This design was run with a modified .lib file in place of the original IHP SG13G2 PDK's. Gate delays, capacitances and power were changed (see the excerpt below), so these are not the results of the original IHP SG13G2. The PDK's .lef, .gds and wire RC files are unchanged.

### src/rtl/spart_tx.sv
// SPART transmit half: decodes bus writes for the baud divisor and a single
// buffered transmit byte, and serialises 8N1 frames on txd.
module spart_tx #(
  parameter logic [15:0] RESET_DIV = 16'd5207
) (
  input  logic       clk,
  input  logic       rst,
  input  logic       iocs,
  input  logic       iorw,
  input  logic [1:0] ioaddr,
  input  logic [7:0] databus,
  output logic       tbr,
  output logic       txd,
  output logic       tx_busy
);

  localparam logic [1:0] IDLE  = 2'd0;
  localparam logic [1:0] START = 2'd1;
  localparam logic [1:0] DATA  = 2'd2;
  localparam logic [1:0] STOP  = 2'd3;

  logic [15:0] div;
  logic [7:0]  buf_data;
  logic        buf_full;
  logic [1:0]  state, state_nx;
  logic [15:0] baud_cnt, baud_nx;
  logic [2:0]  bit_cnt, bit_nx;
  logic [7:0]  shifter, shifter_nx;
  logic        txd_nx;
  logic        wr, tick, load, buf_wr;

  assign wr      = iocs & ~iorw;
  assign tick    = (state != IDLE) && (baud_cnt == 16'd0);
  // A full buffer is taken either from idle or straight out of a finishing stop bit.
  assign load    = buf_full && ((state == IDLE) || ((state == STOP) && tick));
  assign buf_wr  = wr && (ioaddr == 2'd0) && !buf_full;
  assign tbr     = ~buf_full;
  assign tx_busy = (state != IDLE);

  always_ff @(posedge clk or negedge rst) begin
    if (!rst) begin
      div <= RESET_DIV;
    end else if (wr && (ioaddr == 2'd2)) begin
      div[7:0] <= databus;
    end else if (wr && (ioaddr == 2'd3)) begin
      div[15:8] <= databus;
    end
  end

  always_ff @(posedge clk or negedge rst) begin
    if (!rst) begin
      buf_data <= 8'h00;
      buf_full <= 1'b0;
    end else if (load) begin
      buf_full <= 1'b0;
    end else if (buf_wr) begin
      buf_data <= databus;
      buf_full <= 1'b1;
    end
  end

  always_comb begin
    state_nx   = state;
    baud_nx    = baud_cnt;
    bit_nx     = bit_cnt;
    shifter_nx = shifter;
    if (load) begin
      state_nx   = START;
      baud_nx    = div;
      bit_nx     = 3'd0;
      shifter_nx = buf_data;
    end else if (state != IDLE) begin
      if (tick) begin
        // Reload picks up whatever divisor is current, so bits in flight keep their length.
        baud_nx = div;
        case (state)
          START: state_nx = DATA;
          DATA: begin
            if (bit_cnt == 3'd7) begin
              state_nx = STOP;
            end else begin
              shifter_nx = {1'b0, shifter[7:1]};
              bit_nx     = bit_cnt + 3'd1;
            end
          end
          STOP:    state_nx = IDLE;
          default: state_nx = IDLE;
        endcase
      end else begin
        baud_nx = baud_cnt - 16'd1;
      end
    end
  end

  always_comb begin
    txd_nx = 1'b1;
    case (state_nx)
      START:   txd_nx = 1'b0;
      DATA:    txd_nx = shifter_nx[0];
      default: txd_nx = 1'b1;
    endcase
  end

  // txd is registered from the next-state view so the line changes on the same edge as the state.
  always_ff @(posedge clk or negedge rst) begin
    if (!rst) begin
      state    <= IDLE;
      baud_cnt <= 16'd0;
      bit_cnt  <= 3'd0;
      shifter  <= 8'h00;
      txd      <= 1'b1;
    end else begin
      state    <= state_nx;
      baud_cnt <= baud_nx;
      bit_cnt  <= bit_nx;
      shifter  <= shifter_nx;
      txd      <= txd_nx;
    end
  end

endmodule

### config.mk
export PLATFORM = ihp-sg13g2
export DESIGN_NAME = spart_tx
export DESIGN_NICKNAME = d
export VERILOG_FILES = /design/src/rtl/spart_tx.sv
export SDC_FILE = /design/constraint.sdc
export NUM_CORES = 1
export LEC_CHECK = 0
export BUFFER_PORTS_ARGS = -buffer_cell sg13g2_buf_4
export CAP_MARGIN = 20
export CORE_ASPECT_RATIO = 0.7
export CORE_MARGIN = 24
export CORE_UTILIZATION = 35
export DETAILED_ROUTE_END_ITERATION = 10
export LIB_FILES = /design/modified/sg13g2_stdcell_typ_1p20V_25C.lib
export MAX_ROUTING_LAYER = Metal4
export PLACE_DENSITY = 0.53
export SLEW_MARGIN = 30
export SYNTH_ARGS = -nofsm -noshare
export SYNTH_HDL_FRONTEND = slang
export SYNTH_SLANG_ARGS = --single-unit
### constraint.sdc
create_clock -name clk -period 1.8 [get_ports clk]
set_input_delay 0.09 -clock clk [delete_from_list [all_inputs] [get_ports clk]]
set_output_delay 0.09 -clock clk [all_outputs]
set_load 0.005 [all_outputs]
### ihp-sg13g2_excerpts/config.mk
# Some lines of ihp-sg13g2/config.mk
# The design's config.mk overrides what is set with ?=.
export DONT_USE_CELLS += \
sg13g2_lgcp_1 \
sg13g2_sighold \
sg13g2_slgcp_1 \
sg13g2_dfrbp_2
export CORE_MARGIN ?= 17.5
export PLACE_DENSITY ?= 0.65
export MIN_ROUTING_LAYER    ?= Metal2
export MAX_ROUTING_LAYER    ?= Metal5
### ihp-sg13g2_excerpts/tech.lef
# Some lines of ihp-sg13g2/lef/sg13g2_tech.lef
LAYER Metal2
  TYPE ROUTING ;
  DIRECTION VERTICAL ;
  PITCH 0.48 ;
  WIDTH 0.20 ;
END Metal2
LAYER Metal3
  TYPE ROUTING ;
  DIRECTION HORIZONTAL ;
  PITCH 0.42 ;
  WIDTH 0.20 ;
END Metal3
LAYER Metal4
  TYPE ROUTING ;
  DIRECTION VERTICAL ;
  PITCH 0.48 ;
  WIDTH 0.20 ;
END Metal4
LAYER Metal5
  TYPE ROUTING ;
  DIRECTION HORIZONTAL ;
  PITCH 0.42 ;
  WIDTH 0.20 ;
END Metal5
# Some lines of ihp-sg13g2/lef/sg13g2_stdcell.lef
SITE CoreSite
  CLASS CORE ;
  SIZE 0.48 BY 3.78 ;
END CoreSite
### ihp-sg13g2_excerpts/setRC.tcl
# Some lines of ihp-sg13g2/setRC.tcl
# kohm/um and pF/um, for estimates until the routed wires are extracted.
set_layer_rc -layer Metal2 -resistance 2.53519E-03 -capacitance 1.69121E-04
set_layer_rc -layer Metal3 -resistance 1.54329E-03 -capacitance 1.82832E-04
set_layer_rc -layer Metal4 -resistance 6.31424E-04 -capacitance 1.66454E-04
set_layer_rc -layer Metal5 -resistance 6.84051E-04 -capacitance 8.57431E-05
set_wire_rc -signal -resistance 2.07259E-03 -capacitance 1.73072E-04
set_wire_rc -clock -resistance 2.48603E-03 -capacitance 1.44812E-04
### ihp-sg13g2_excerpts/modified/cells.lib
/* modified .lib (not the original values) */
/* Excerpt of the modified library that the flow read. It holds, for a selection of cell families,
   the type with the most total area after synthesis of run 1. Some cells of the worst setup path
   after layout of run 1 are included. Some of that path's arcs have their delay table, with only
   the index points near the path's slews and loads. The other tables are samples, cut to their
   first index points. Other cells, attributes and tables are omitted. */
/* /design/modified/sg13g2_stdcell_typ_1p20V_25C.lib (modified) */
library (sg13g2_stdcell_typ_1p20V_25C) {
  delay_model : table_lookup;
  capacitive_load_unit (1,pf);
  leakage_power_unit : "1pW";
  time_unit : "1ns";
  voltage_unit : "1V";
  nom_voltage : 1.2;
  power_lut_template (POWER_7x7ds1) {
    variable_1 : input_transition_time;
    variable_2 : total_output_net_capacitance;
  }
  lu_table_template (TIMING_DELAY_7x7ds1) {
    variable_1 : input_net_transition;
    variable_2 : total_output_net_capacitance;
  }
  power_lut_template (passive_POWER_7x1ds1) {
    variable_1 : input_transition_time;
  }
  cell (sg13g2_a221oi_1) {
    area : 14.5152;
    cell_leakage_power : 179.956;
    pin (Y) {
      direction : "output";
      function : "!((A1*A2)+(B1*B2)+C1)";
      max_capacitance : 0.3;
      timing () {
        related_pin : "A1";
        timing_sense : negative_unate;
        timing_type : combinational;
        cell_rise (TIMING_DELAY_7x7ds1) {
          index_1 ("0.0186, 0.0966, 0.174");
          index_2 ("0.001, 0.0234");
          values ( \
            "0.0918394, 0.264321", \
            "0.116218, 0.290508", \
            "0.133137, 0.310248" \
          );
        }
      }
    }
    pin (A1) {
      direction : "input";
      capacitance : 0.00246224;
    }
    pin (A2) {
      direction : "input";
      capacitance : 0.00249205;
    }
    pin (B1) {
      direction : "input";
      capacitance : 0.00242736;
    }
    pin (B2) {
      direction : "input";
      capacitance : 0.00250709;
    }
    pin (C1) {
      direction : "input";
      capacitance : 0.0023704;
    }
  }
  cell (sg13g2_and2_1) {
    area : 9.072;
    cell_leakage_power : 118.345;
    pin (X) {
      direction : "output";
      function : "(A*B)";
      max_capacitance : 0.3;
      timing () {
        related_pin : "A";
        timing_sense : positive_unate;
        timing_type : combinational;
        cell_rise (TIMING_DELAY_7x7ds1) {
          index_1 ("0.0186, 0.0966, 0.174");
          index_2 ("0.001, 0.0234, 0.039");
          values ( \
            "0.0384525, 0.0783476, 0.103695", \
            "0.0571226, 0.0975821, 0.122886", \
            "0.0693744, 0.110313, 0.135748" \
          );
        }
      }
    }
    pin (A) {
      direction : "input";
      capacitance : 0.00322905;
    }
    pin (B) {
      direction : "input";
      capacitance : 0.00322087;
    }
  }
  cell (sg13g2_buf_1) {
    area : 7.2576;
    cell_leakage_power : 75.0156;
    pin (X) {
      direction : "output";
      function : "A";
      max_capacitance : 0.3;
      timing () {
        related_pin : "A";
        timing_sense : positive_unate;
        timing_type : combinational;
        cell_rise (TIMING_DELAY_7x7ds1) {
          index_1 ("0.3294, 0.6408");
          index_2 ("0.001, 0.0234");
          values ( \
            "0.112972, 0.172298", \
            "0.146248, 0.211657" \
          );
        }
      }
    }
    pin (A) {
      direction : "input";
      capacitance : 0.00226339;
    }
  }
  cell (sg13g2_dfrbpq_1) {
    area : 48.9888;
    cell_leakage_power : 571.778;
    pin (Q) {
      direction : "output";
      function : "IQ";
      max_capacitance : 0.3;
      timing () {
        related_pin : "CLK";
        timing_sense : non_unate;
        timing_type : rising_edge;
        cell_fall (TIMING_DELAY_7x7ds1) {
          index_1 ("0.0186, 0.0966");
          index_2 ("0.001, 0.0234, 0.039");
          values ( \
            "0.0802282, 0.108741, 0.12674", \
            "0.0997849, 0.128364, 0.146434" \
          );
        }
      }
    }
    pin (CLK) {
      direction : "input";
      capacitance : 0.00254811;
      internal_power () {
        rise_power (passive_POWER_7x1ds1) {
          index_1 ("0.0186, 0.0966");
          values ( \
            "0.00961072, 0.00927463" \
          );
        }
      }
    }
    pin (D) {
      direction : "input";
      capacitance : 0.00130605;
    }
    pin (RESET_B) {
      direction : "input";
      capacitance : 0.00467973;
    }
    ff (IQ,IQN) {
      clear : "RESET_B'";
      clocked_on : "CLK";
      next_state : "D";
    }
  }
  cell (sg13g2_inv_1) {
    area : 5.4432;
    cell_leakage_power : 71.8236;
    pin (Y) {
      direction : "output";
      function : "!(A)";
      max_capacitance : 0.3;
      timing () {
        related_pin : "A";
        timing_sense : negative_unate;
        timing_type : combinational;
        cell_rise (TIMING_DELAY_7x7ds1) {
          index_1 ("0.0186, 0.0966, 0.174");
          index_2 ("0.001, 0.0234");
          values ( \
            "0.0127501, 0.0526361", \
            "0.0246967, 0.078975", \
            "0.0306648, 0.0998386" \
          );
        }
      }
    }
    pin (A) {
      direction : "input";
      capacitance : 0.00332624;
    }
  }
  cell (sg13g2_mux2_1) {
    area : 18.144;
    cell_leakage_power : 229.095;
    pin (X) {
      direction : "output";
      function : "(!S*A0)+(S*A1)";
      max_capacitance : 0.3;
      timing () {
        related_pin : "A0";
        timing_sense : positive_unate;
        timing_type : combinational;
        cell_rise (TIMING_DELAY_7x7ds1) {
          index_1 ("0.0186, 0.0966, 0.174");
          index_2 ("0.001, 0.0234");
          values ( \
            "0.0396589, 0.0751092", \
            "0.0574862, 0.0931036", \
            "0.0696176, 0.105683" \
          );
        }
      }
      internal_power () {
        related_pin : "S";
        rise_power (POWER_7x7ds1) {
          index_1 ("0.0186, 0.0966, 0.174");
          index_2 ("0.001, 0.0234, 0.039");
          values ( \
            "0.00444762, 0.00463411, 0.00464759", \
            "0.00440286, 0.0045799, 0.00460851", \
            "0.00438757, 0.00452992, 0.0045601" \
          );
        }
      }
    }
    pin (A0) {
      direction : "input";
      capacitance : 0.00300299;
    }
    pin (A1) {
      direction : "input";
      capacitance : 0.00311538;
    }
    pin (S) {
      direction : "input";
      capacitance : 0.00545433;
    }
  }
  cell (sg13g2_nand2_1) {
    area : 7.2576;
    cell_leakage_power : 73.121;
    pin (Y) {
      direction : "output";
      function : "!(A*B)";
      max_capacitance : 0.3;
    }
    pin (A) {
      direction : "input";
      capacitance : 0.00323224;
    }
    pin (B) {
      direction : "input";
      capacitance : 0.00333549;
    }
  }
  cell (sg13g2_nand4_1) {
    area : 10.8864;
    pin (Y) {
      direction : "output";
      function : "!(A*B*C*D)";
      max_capacitance : 0.3;
      timing () {
        related_pin : "A";
        timing_sense : negative_unate;
        timing_type : combinational;
        cell_fall (TIMING_DELAY_7x7ds1) {
          index_1 ("0.0966, 0.174");
          index_2 ("0.0234, 0.039, 0.0648");
          values ( \
            "0.234466, 0.341445, 0.517843", \
            "0.263388, 0.37104, 0.547509" \
          );
        }
      }
    }
    pin (A) {
      direction : "input";
      capacitance : 0.00321555;
    }
    pin (B) {
      direction : "input";
      capacitance : 0.00337158;
    }
    pin (C) {
      direction : "input";
      capacitance : 0.00339256;
    }
    pin (D) {
      direction : "input";
      capacitance : 0.00335926;
    }
  }
  cell (sg13g2_nor2_1) {
    area : 7.2576;
    cell_leakage_power : 82.9235;
    pin (Y) {
      direction : "output";
      function : "!(A+B)";
      max_capacitance : 0.3;
    }
    pin (A) {
      direction : "input";
      capacitance : 0.0031319;
    }
    pin (B) {
      direction : "input";
      capacitance : 0.00300663;
    }
  }
  cell (sg13g2_nor3_2) {
    area : 16.3296;
    pin (Y) {
      direction : "output";
      function : "!(A+B+C)";
      max_capacitance : 0.6;
      timing () {
        related_pin : "A";
        timing_sense : negative_unate;
        timing_type : combinational;
        cell_rise (TIMING_DELAY_7x7ds1) {
          index_1 ("0.0186, 0.0966");
          index_2 ("0.001, 0.0468");
          values ( \
            "0.0474779, 0.186669", \
            "0.0645255, 0.205272" \
          );
        }
      }
    }
    pin (A) {
      direction : "input";
      capacitance : 0.00593248;
    }
    pin (B) {
      direction : "input";
      capacitance : 0.00592435;
    }
    pin (C) {
      direction : "input";
      capacitance : 0.00573901;
    }
  }
  cell (sg13g2_nor4_1) {
    area : 10.8864;
    pin (Y) {
      direction : "output";
      function : "!(A+B+C+D)";
      max_capacitance : 0.3;
      timing () {
        related_pin : "B";
        timing_sense : negative_unate;
        timing_type : combinational;
        cell_rise (TIMING_DELAY_7x7ds1) {
          index_1 ("0.174, 0.3294");
          index_2 ("0.001, 0.0234, 0.039, 0.0648");
          values ( \
            "0.103901, 0.289075, 0.414349, 0.620817", \
            "0.119976, 0.316341, 0.442211, 0.648883" \
          );
        }
      }
    }
    pin (A) {
      direction : "input";
      capacitance : 0.00307635;
    }
    pin (B) {
      direction : "input";
      capacitance : 0.00309309;
    }
    pin (C) {
      direction : "input";
      capacitance : 0.0030615;
    }
    pin (D) {
      direction : "input";
      capacitance : 0.00291757;
    }
  }
  cell (sg13g2_o21ai_1) {
    area : 9.072;
    cell_leakage_power : 144.37;
    pin (Y) {
      direction : "output";
      function : "!((A1+A2)*B1)";
      max_capacitance : 0.3;
      timing () {
        related_pin : "A2";
        timing_sense : negative_unate;
        timing_type : combinational;
        cell_fall (TIMING_DELAY_7x7ds1) {
          index_1 ("0.0186, 0.0966");
          index_2 ("0.001, 0.0234, 0.039");
          values ( \
            "0.0302782, 0.102928, 0.152352", \
            "0.0481755, 0.129931, 0.179993" \
          );
        }
      }
      internal_power () {
        related_pin : "B1";
        rise_power (POWER_7x7ds1) {
          index_1 ("0.0186, 0.0966, 0.174");
          index_2 ("0.001, 0.0234, 0.039");
          values ( \
            "0.0014327, 0.00186716, 0.00186071", \
            "0.00130295, 0.00166749, 0.00170045", \
            "0.00142839, 0.00154511, 0.00166046" \
          );
        }
      }
    }
    pin (A1) {
      direction : "input";
      capacitance : 0.00407958;
    }
    pin (A2) {
      direction : "input";
      capacitance : 0.00404213;
    }
    pin (B1) {
      direction : "input";
      capacitance : 0.00388365;
    }
  }
  cell (sg13g2_or2_1) {
    area : 9.072;
    cell_leakage_power : 97.6607;
    pin (X) {
      direction : "output";
      function : "(A+B)";
      max_capacitance : 0.3;
      timing () {
        related_pin : "B";
        timing_sense : positive_unate;
        timing_type : combinational;
        cell_rise (TIMING_DELAY_7x7ds1) {
          index_1 ("0.0186, 0.0966, 0.174");
          index_2 ("0.0234, 0.039");
          values ( \
            "0.0683333, 0.0934618", \
            "0.0885585, 0.113772", \
            "0.101476, 0.126595" \
          );
        }
      }
    }
    pin (A) {
      direction : "input";
      capacitance : 0.00266625;
    }
    pin (B) {
      direction : "input";
      capacitance : 0.00248089;
    }
  }
  cell (sg13g2_xnor2_1) {
    area : 14.5152;
    cell_leakage_power : 167.5;
    pin (Y) {
      direction : "output";
      function : "!(A^B)";
      max_capacitance : 0.3;
      timing () {
        related_pin : "A";
        timing_sense : non_unate;
        timing_type : combinational;
        cell_rise (TIMING_DELAY_7x7ds1) {
          index_1 ("0.0186, 0.0966, 0.174");
          index_2 ("0.001, 0.0234, 0.039");
          values ( \
            "0.0315497, 0.108121, 0.160281", \
            "0.0475239, 0.126778, 0.17915", \
            "0.0574474, 0.142893, 0.195717" \
          );
        }
      }
    }
    pin (A) {
      direction : "input";
      capacitance : 0.00590288;
    }
    pin (B) {
      direction : "input";
      capacitance : 0.00534273;
    }
  }
}
# results with the modified .lib
# Use of the excerpt's cells after synthesis of run 1
[synth_cell_usage] lib_cell="dfrbpq_1" n=55 total_area_um2=2694.4
[synth_cell_usage] lib_cell="mux2_1" n=18 total_area_um2=326.6
[synth_cell_usage] lib_cell="o21ai_1" n=30 total_area_um2=272.2
[synth_cell_usage] lib_cell="nand2_1" n=23 total_area_um2=166.9
[synth_cell_usage] lib_cell="inv_1" n=26 total_area_um2=141.5
[synth_cell_usage] lib_cell="nor2_1" n=19 total_area_um2=137.9
[synth_cell_usage] lib_cell="a221oi_1" n=9 total_area_um2=130.6
[synth_cell_usage] lib_cell="nand4_1" n=7 total_area_um2=76.2
[synth_cell_usage] lib_cell="and2_1" n=7 total_area_um2=63.5
[synth_cell_usage] lib_cell="nor4_1" n=5 total_area_um2=54.4
[synth_cell_usage] lib_cell="nor3_2" n=3 total_area_um2=49.0
[synth_cell_usage] lib_cell="buf_1" n=6 total_area_um2=43.5
[synth_cell_usage] lib_cell="xnor2_1" n=3 total_area_um2=43.5
[synth_cell_usage] lib_cell="or2_1" n=3 total_area_um2=27.2
[synth_cell_usage] lib_cell="types not in the excerpt (13)" n=54 total_area_um2=545.8
[synth_cell_usage] lib_cell="all cells" n=268 total_area_um2=4773.3

# Slew, load and delay along the final worst setup path of run 1
# With extracted wires. A load is pins plus wire; the timer also models wire resistance, so a delay can differ from the table's value at that load.
[layout_launch] kind="register to register" launch_clk_at_ns=0.1447
[layout_path_arcs] lib_cell="dfrbpq_1" pins="CLK to Q" edges="rise to fall" wire_delay_in_ns=0.0000 input_transition_ns=0.0259 load_pF=0.0247 arc_delay_ns=0.1120 out_arrival_ns=0.2567
[layout_path_arcs] lib_cell="nor3_2" pins="A to Y" edges="fall to rise" wire_delay_in_ns=0.0002 input_transition_ns=0.0424 load_pF=0.0285 arc_delay_ns=0.1363 out_arrival_ns=0.3932
[layout_path_arcs] lib_cell="nand4_1" pins="A to Y" edges="rise to fall" wire_delay_in_ns=0.0004 input_transition_ns=0.1400 load_pF=0.0239 arc_delay_ns=0.2542 out_arrival_ns=0.6478
[layout_path_arcs] lib_cell="nor4_1" pins="B to Y" edges="fall to rise" wire_delay_in_ns=0.0003 input_transition_ns=0.2516 load_pF=0.0365 arc_delay_ns=0.4074 out_arrival_ns=1.0554
[layout_path_arcs] lib_cell="buf_1" pins="A to X" edges="rise to rise" wire_delay_in_ns=0.0007 input_transition_ns=0.4393 load_pF=0.0210 arc_delay_ns=0.1794 out_arrival_ns=1.2355
[layout_path_arcs] lib_cell="or2_1" pins="B to X" edges="rise to rise" wire_delay_in_ns=0.0003 input_transition_ns=0.0838 load_pF=0.0343 arc_delay_ns=0.1027 out_arrival_ns=1.3385
[layout_path_arcs] lib_cell="o21ai_1" pins="A2 to Y" edges="rise to fall" wire_delay_in_ns=0.0003 input_transition_ns=0.0841 load_pF=0.0042 arc_delay_ns=0.0570 out_arrival_ns=1.3957
[layout_capture] arrival_time_ns=1.3958 t_required_ns=1.8838 path_slack_ns=0.4880

# results with the modified .lib
==> results of run 1 <==
state kept, by name, indices dropped and copies added (netlist names):
| name | flops |
|---|---|
| shifter | 8 |
| buf_data | 8 |
| div | 16 |
| state | 2 |
| baud_cnt | 16 |
| txd | 1 |
| bit_cnt | 3 |
| buf_full | 1 |
layout by cell type, fill, tap and decap left out:
cell type / count
nand2b_1: 6
nor2_1: 19
nor2b_1: 1
nand3_1: 9
a221oi_1: 9
a21oi_1: 9
and4_1: 1
xnor2_1: 3
dfrbpq_1: 55
and3_1: 3
a22oi_1: 10
a21o_1: 2
o21ai_1: 30
mux2_1: 18
or2_1: 3
buf_2: 1
nor3_1: 5
nand3b_1: 2
buf_1: 19
buf_4: 16
nand2_2: 1
nand4_1: 7
nand2_1: 23
xor2_1: 1
buf_8: 9
nor3_2: 3
nor4_1: 5
and2_1: 7
inv_1: 26
layout make-up:
| cell class | count | share of cell area (%) |
|---|---|---|
| clock buffer | 10 | 4.19 |
| multi-input combinational | 177 | 35.2 |
| sequential | 55 | 51.0 |
| inverter | 26 | 2.68 |
| timing repair buffer | 35 | 7.00 |
per-stage QoR:
stage	worst slack [ns]	instances
finish	0.488	303
global route	0.336	303
CTS	0.480	303
detailed placement	0.486	293
global placement	0.542	293
floorplan	0.909	268
how the worst max path moves through the flow:
stage / from / end
after global placement: baud_cnt[7] / shifter[5]
after global routing: baud_cnt[7] / shifter[4]
final: baud_cnt[7] / shifter[4]
after detailed placement: baud_cnt[7] / shifter[4]
after CTS: baud_cnt[7] / shifter[4]
after floorplan: baud_cnt[7] / baud_cnt[7]
metal layers:
layer,routed length (um),part of all wire (%),GRT usage [%]
Metal5,0,0,-
Metal3,4730,56,8.40
Metal2,3650,43,8.52
Metal4,76,0.90,0
cell families (layout without fill, tap and decap cells):
family / after synthesis / count (layout) / synth area share, %
and+or+nand+nor: 95 / 95 / 17.9
AOI/OAI and AO/OA: 60 / 60 / 13.0
DFF: 55 / 55 / 56.4
buffers and inverters: 36 / 71 / 4.64
muxes: 18 / 18 / 6.84
xor gates and xnor gates: 4 / 4 / 1.22
report_power, final:
group	switching (mW)	total, mW	internal [mW]
clock network	0.271	0.590	0.318
logic	0.257	0.420	0.163
registers	0.197	2.11	1.91
critical path: stages, from the launching register on:
cell	delay [ns]
dfrbpq_1	0.11
nor3_2	0.14
nand4_1	0.25
nor4_1	0.41
buf_1	0.18
or2_1	0.10
o21ai_1	0.06
==> metrics.txt, run 1 <==
Worst Reg2Reg Path Length in Cells=6; Die Y=146 um; WHS Path Cells=2; # IOs=17; CP arrival=1.40 ns; Clk pin slew, worst setup/hold paths=0.03 ns; synthesis-to-layout area growth=10.7%; CTS HTree Levels=3; Worst Path Max Fanout=7; Final Power=3.12 mW; gpl congestion=0.602; Top FF cell, synth=dfrbpq_1; fmax=762 MHz; Leak=436 nW; setup bufs post-CTS=0; port bufs=16; CTS tree=built; CP Class=reg2reg; first-pass GRT wire length=13,300 um; outcome=completed; RSZ-0062 raised after global routing=false; Hold-fix buffers, CTS=0; CP Data Required Time=1.88 ns; area of the multi-input gates=1860 um2; Worst R2R Start=baud_cnt[7]; post-route ant nets=0; P per Cell Area=590 nW/um2; reg2reg end=shifter[4]; MaxCap Viol Count=0; Slew headroom=82.5%; Row Count=25; n_diodes=0; fraction of layout cells with a size suffix above 1=9.90%; Core Region=13,200 um2; Synth top cells by count=dfrbpq_1, o21ai_1, inv_1; skew final=0.00240 ns; GRT overflow=0; Synth Register Bits=55; clock latency on the worst-skew pair=0.14 ns; max-fanout violation count=0; Least-Margin Pin Slew=0.439 ns; critical path startpoint category=flop; FF+latch area=2690 um2; initial antenna violation count=0; drt first pass iters=4; Final Instance Area=5290 um2; Num CTS Buffers=9; Hold EP=div[3]; ranking of synthesized cells by area=dfrbpq_1, mux2_1, o21ai_1; Layout Utilization=40.2%; largest net degree at the start of global routing=9; Final period util=72.9%; Fill cells=812; Total Nets Final=318; Crit. End Element=flop; most instantiated library cell after synthesis=dfrbpq_1; Worst Min Path Start=databus[3]; final hold slack=0.0673 ns; via count=2,001; per-cell routed wire length=27.9 um; Detailed Place HPWL=6620 um; Distinct cells, synth=27; DRC errors left=0; Sink Count=55; Post-Synthesis Cells=268; warning count from the yosys run=1; Peak VDD IR=3830 uV; Final setup viols=0; setup TNS=0 ns; mapped cell area=4770 um2; syn_nets=282; DP Area=5060 um2; fin. max-slew vios=0; FF-to-FF setup slack=0.49 ns; Total Wirelength=8460 um; Hold Path Class=in2reg; CTS resizes=0; chip width=188 um; Initial Util=36.3%; Tapcell Cnt=0; Yosys top cell area share=56.4%; minimum clock period=1.31 ns; Seq/Total Area, Yosys=56.4%; DR iter-0 viols=107; Hold Vio Cnt, Final=0; total track usage=5.89%; area leader, netlist=dfrbpq_1; clock root cell=buf_8; Syn Area/Cell=17.8 um2; Avg Vias per Cell=6.60; Clock Path Buffers=2; die area=27,300 um2; number of global-route vias before repair=2,191
No activity file was read; power rests on OpenSTA's default activity.
==> run 2: changes to the inputs <==
Settings changed: ABC_AREA set to 1.
Clock period 1.8 ns to 1.4 ns, I/O delays scaled along.
# results with the modified .lib
==> run 2 against run 1 <==
Critical path depth up 8. Global-route usage down 0.11 points. Combinational power up 13%. Total power up 21%. Fmax down 3.5%. Sequential cell count unchanged. Cell area up 4.3%. Sequential share of layout area down 2.0 points. Routed wire length down 3.2%. Final cell count up 15%. Critical endpoint is now shifter[7]. Largest power group unchanged.
==> metrics.txt, run 2 <==
total track usage=5.78%; # IOs=17; drt first pass iters=4; per-cell routed wire length=23.5 um; Tapcell Cnt=0; first-pass GRT wire length=12,900 um; CP Class=reg2reg; Least-Margin Pin Slew=0.273 ns; DRC errors left=0; Hold Path Class=in2reg; clock latency on the worst-skew pair=0.14 ns; Core Region=13,100 um2; Die Y=145 um; syn_nets=302; commonest non-fill, non-tap cell in the layout=dfrbpq_1; Final period util=97.2%; Crit. End Element=flop; Metal4 WL=72 um; CTS tree=built; Hold-fix buffers, CTS=0; Peak VDD IR=7040 uV; fraction of layout cells with a size suffix above 1=15.5%; die area=27,200 um2; mapped cell area=4740 um2; Final setup viols=0; GRT overflow=0; gpl congestion=0.556; chip width=187 um; Slew headroom=89.1%; fmax=735 MHz; most frequent cells in the layout=dfrbpq_1, nor2_1, inv_1; Clk pin slew, worst setup/hold paths=0.03 ns; max-fanout violation count=0; area leader, netlist=dfrbpq_1; warning count from the yosys run=1; most instantiated library cell after synthesis=dfrbpq_1; Synth top cells by count=dfrbpq_1, nor2_1, inv_1; synthesis-to-layout area growth=16.2%; Total Nets Final=364; Sink Count=55; Syn Area/Cell=16.5 um2; Initial Util=36.2%; Detailed Place HPWL=6140 um; critical path startpoint category=flop; RSZ-0062 raised after global routing=true; Worst Path Max Fanout=6; Synth Register Bits=55; post-route ant nets=0; Total Wirelength=8190 um; Metal3 WL post-DR=4340 um; number of global-route vias before repair=2,178; MaxCap Viol Count=0; largest net degree at the start of global routing=9; Yosys top cell area share=56.8%; Num CTS Buffers=9; skew final=0.00131 ns; Final Power=3.78 mW; Layout Utilization=42.1%; Seq/Total Area, Yosys=56.8%; CP Data Required Time=1.49 ns; ranking of synthesized cells by area=dfrbpq_1, nor2_1, a21oi_1; outcome=completed; biggest regs=baud_cnt x16, div x16; DR iter-0 viols=133; initial antenna violation count=0; Avg Vias per Cell=5.83; Leak=425 nW; Top FF cell, synth=dfrbpq_1; CTS HTree Levels=3; minimum clock period=1.36 ns; Metal2 wire length=3780 um; Hold Vio Cnt, Final=0; Distinct cells, synth=23; via count=2,036; P per Cell Area=686 nW/um2; fin. max-slew vios=0; port bufs=16; Clock Path Buffers=2; clock root cell=buf_8; Post-Synthesis Cells=288; n_diodes=0; CP arrival=1.45 ns; Row Count=25
==> run 2: path summary, 6_finish.rpt <==
kind                             start           to  slack, ns  cells after the start
setup / recovery           baud_cnt[1]   shifter[7]       0.04                     14
hold / removal              databus[2]       div[2]       0.04                      2
setup reg to reg           baud_cnt[1]   shifter[7]       0.04                     14
hold reg to reg                 div[4]  baud_cnt[4]       0.16                      1
max in group asynchronous          rst       div[4]       0.92                      3
min in group asynchronous          rst   shifter[7]       0.06                      1
==> run 2: logic make-up after synthesis <==
| kind of cell | synth area share [%] |
|---|---|
| compound gates | 13.5 |
| xor+xnor | 3.37 |
| buf+inv | 7.04 |
| flops | 56.8 |
| mux | 0.765 |
| simple gates | 18.5 |
==> run 2: timing repair <==
item / in CTS / in global routing
endpoints found under the setup margin: 0 / 24
endpoints found under the hold margin: 0 / 0
setup buffers: 0 / 17
resized for setup: 0 / 14
==> run 2: stage by stage <==
stage                     worst slack (ns)  instance area, um2  hold WS, ns  TNS, ns  std cells
after floorplan                      0.143                4740        0.118        0        288
after global placement               0.128                5090        0.158        0        322
after detailed placement            0.0308                5090        0.158        0        322
after CTS                           0.0209                5310       0.0329        0        332
after global routing               -0.0636                5510       0.0303   -0.732        349
final                               0.0398                5510       0.0422        0        349
==> run 2: layout make-up <==
class | count | area (um2)
fill | 793 | 7600
sequential | 55 | 2700
multi-input combinational | 178 | 1740
timing repair buffer | 57 | 579
inverter | 49 | 274
clock buffer | 10 | 221
==> run 2: power by group <==
part	total [mW]	switching, mW	internal (mW)
Sequential	2.55	0.202	2.35
Combinational	0.474	0.280	0.194
Clock	0.758	0.348	0.409
==> run 2: worst max-delay path, stage by stage (launching register included) <==
cell	delay [ns]
dfrbpq_2	0.10
nor2_2	0.04
nand3_1	0.10
nor4_2	0.13
nand3_1	0.10
buf_4	0.09
nor4_2	0.12
nand3_1	0.14
nor3_2	0.12
nor2b_1	0.05
nor3_2	0.08
buf_8	0.08
buf_2	0.07
a22oi_1	0.06
inv_1	0.02
==> run 2: metal layers <==
metal   part of all wire (%)  track usage (%)  vias up
Metal5                     0                -        -
Metal2                    46             8.40      912
Metal3                    53             8.30       16
Metal1                     -                -     1108
Metal4                  0.88                0        0
==> run 3: changes to the inputs <==
Settings changed: PLACE_DENSITY 0.53 to not set, PLACE_DENSITY_LB_ADDON set to 0.2, SLEW_MARGIN 30 to 25.
# results with the modified .lib
==> run 3 against run 2 <==
Combinational power is 4.6% lower. Die area stayed put. Sequential share of layout area is 1.0 points higher. First-iteration DRC count is 52% lower. Global-route usage hardly changed. Worst setup slack better by 0.073 ns. Final cell count is 3.2% lower. Clock power is 0.5% higher. Critical path depth is 3 lower. Via count is 2.8% lower. Routed wire length is 1.7% lower. Register-to-register slack better by 0.07 ns. Largest cell class unchanged. Largest power group unchanged.
==> metrics.txt, run 3 (synthesis gave the netlist of run 2 again) <==
outcome=completed; fin. max-slew vios=0; Total Nets Final=353; chip width=187 um; most frequent cells in the layout=dfrbpq_1, nor2_1, inv_1; Die Y=145 um; CTS HTree Levels=3; Peak VDD IR=4930 uV; Total Wirelength=8060 um; via count=1,978; Slew headroom=88.3%; critical path startpoint category=flop; Clk pin slew, worst setup/hold paths=0.02 ns; number of global-route vias before repair=2,159; initial antenna violation count=0; P per Cell Area=699 nW/um2; Fill cells=807; Hold Path Class=in2reg; minimum clock period=1.29 ns; DRC errors left=0; area of the multi-input gates=1740 um2; Hold EP=div[0]; Initial Util=36.2%; Sink Count=55; CP Class=reg2reg; FF-to-FF setup slack=0.11 ns; FF+latch area=2700 um2; slowest CP cell=nand3_1; Detailed Place HPWL=6280 um; per-cell routed wire length=23.8 um; Worst Reg2Reg Path Length in Cells=11; Non-Filler Instances=338; largest net degree at the start of global routing=9; Metal4 WL=65 um; commonest non-fill, non-tap cell in the layout=dfrbpq_1; crit path cell chain=nor2_2, nand3_1, nor4_2, nand3_1, nor4_2, nand3_1, buf_1, nor4_2, buf_1, a22oi_1, nand2b_1; Core Region=13,100 um2; clock latency on the worst-skew pair=0.14 ns; gpl congestion=0.555; Row Count=25; fmax=777 MHz; WP buf/inv=2; Metal3 WL post-DR=4350 um; Worst Min Path Start=databus[0]; Final setup viols=0; CTS tree=built; Num CTS Buffers=9; Leak=428 nW; Clock Path Buffers=2; MaxCap Viol Count=0; fraction of layout cells with a size suffix above 1=13.3%; die area=27,200 um2; Final period util=91.9%; Crit. End Element=flop; Tapcell Cnt=0; skew final=0.00259 ns; WHS Path Cells=2; pre-CTS setup slack=0.0974 ns; post-route ant nets=0; port bufs=16; drt first pass iters=4; first-pass GRT wire length=12,800 um; Final Power=3.77 mW; synthesis-to-layout area growth=13.8%; CP arrival=1.37 ns; reg2reg end=shifter[2]; Least-Margin Pin Slew=0.294 ns; CP peak stage delay=0.16 ns; Worst R2R Start=baud_cnt[0]; DR iter-0 viols=64; Hold-fix buffers, CTS=0; # IOs=17; Crit path max-delay family=simple AND/OR/NAND/NOR gates; biggest regs=baud_cnt x16, div x16; n_diodes=0; final worst slack=0.113 ns; CP Data Required Time=1.48 ns; Avg Vias per Cell=5.85; Hold Vio Cnt, Final=0; total track usage=5.76%; dpl cells=323; Worst Path Max Fanout=6; Metal2 wire length=3640 um; max-fanout violation count=0; GRT overflow=0; clock root cell=buf_8
run 3: cell count changes in the layout (fill, tap and decap cells not counted):
cell      before  now
dfrbpq_1      53   54
buf_4         17   16
buf_2          6    2
dfrbpq_2       2    1
nand2_1        3    6
buf_1         33   28
nand2_2        3    0
buf_8         11   10
nor3_1        11   10
nor3_2         2    3
run 3: layout make-up:
| cell class | count | share of cell area, % |
|---|---|---|
| repair buffers | 46 | 8.67 |
| flip-flops and latches | 55 | 49.9 |
| inverters | 49 | 5.08 |
| multi-input cells | 178 | 32.2 |
| clock buffers | 10 | 4.10 |
run 3: where the power goes:
part / total (mW) / internal, mW / switching [mW]
Sequential: 2.56 / 2.34 / 0.213
Combinational: 0.452 / 0.187 / 0.265
Clock: 0.762 / 0.409 / 0.352
Total: 3.77 / 2.94 / 0.830
run 3: through the flow:
step	cell area (um2)	hold WS, ns	TNS (ns)	utilization [%]
floorplan	4740	0.118	0	-
global placement	5100	0.159	0	38.9
detailed placement	5100	0.157	0	38.9
CTS	5320	0.0313	0	40.6
global route	5400	0.0351	-0.0309	41.2
finish	5400	0.0398	0	41.2
run 3: worst max-delay path by stage:
stage                             to  depth (start not counted)  slack (ns)         from
after global placement    shifter[5]                         12        0.16  baud_cnt[0]
final                     shifter[2]                         11        0.11  baud_cnt[0]
after floorplan           shifter[2]                         12        0.14  baud_cnt[0]
after CTS                 shifter[3]                         12        0.08  baud_cnt[0]
after detailed placement  shifter[3]                         12         0.1  baud_cnt[0]
after global routing      shifter[7]                         12      -0.009  baud_cnt[1]
run 3: repair_timing:
action	4_1_cts	5_1_grt
resized for setup	0	9
setup buffers	0	5
endpoints found under the setup margin	0	12
run 3: layer usage:
metal	share of wire, %	track usage [%]
Metal3	54	8.73
Metal5	0	-
Metal2	45	7.80
Metal4	0.81	0
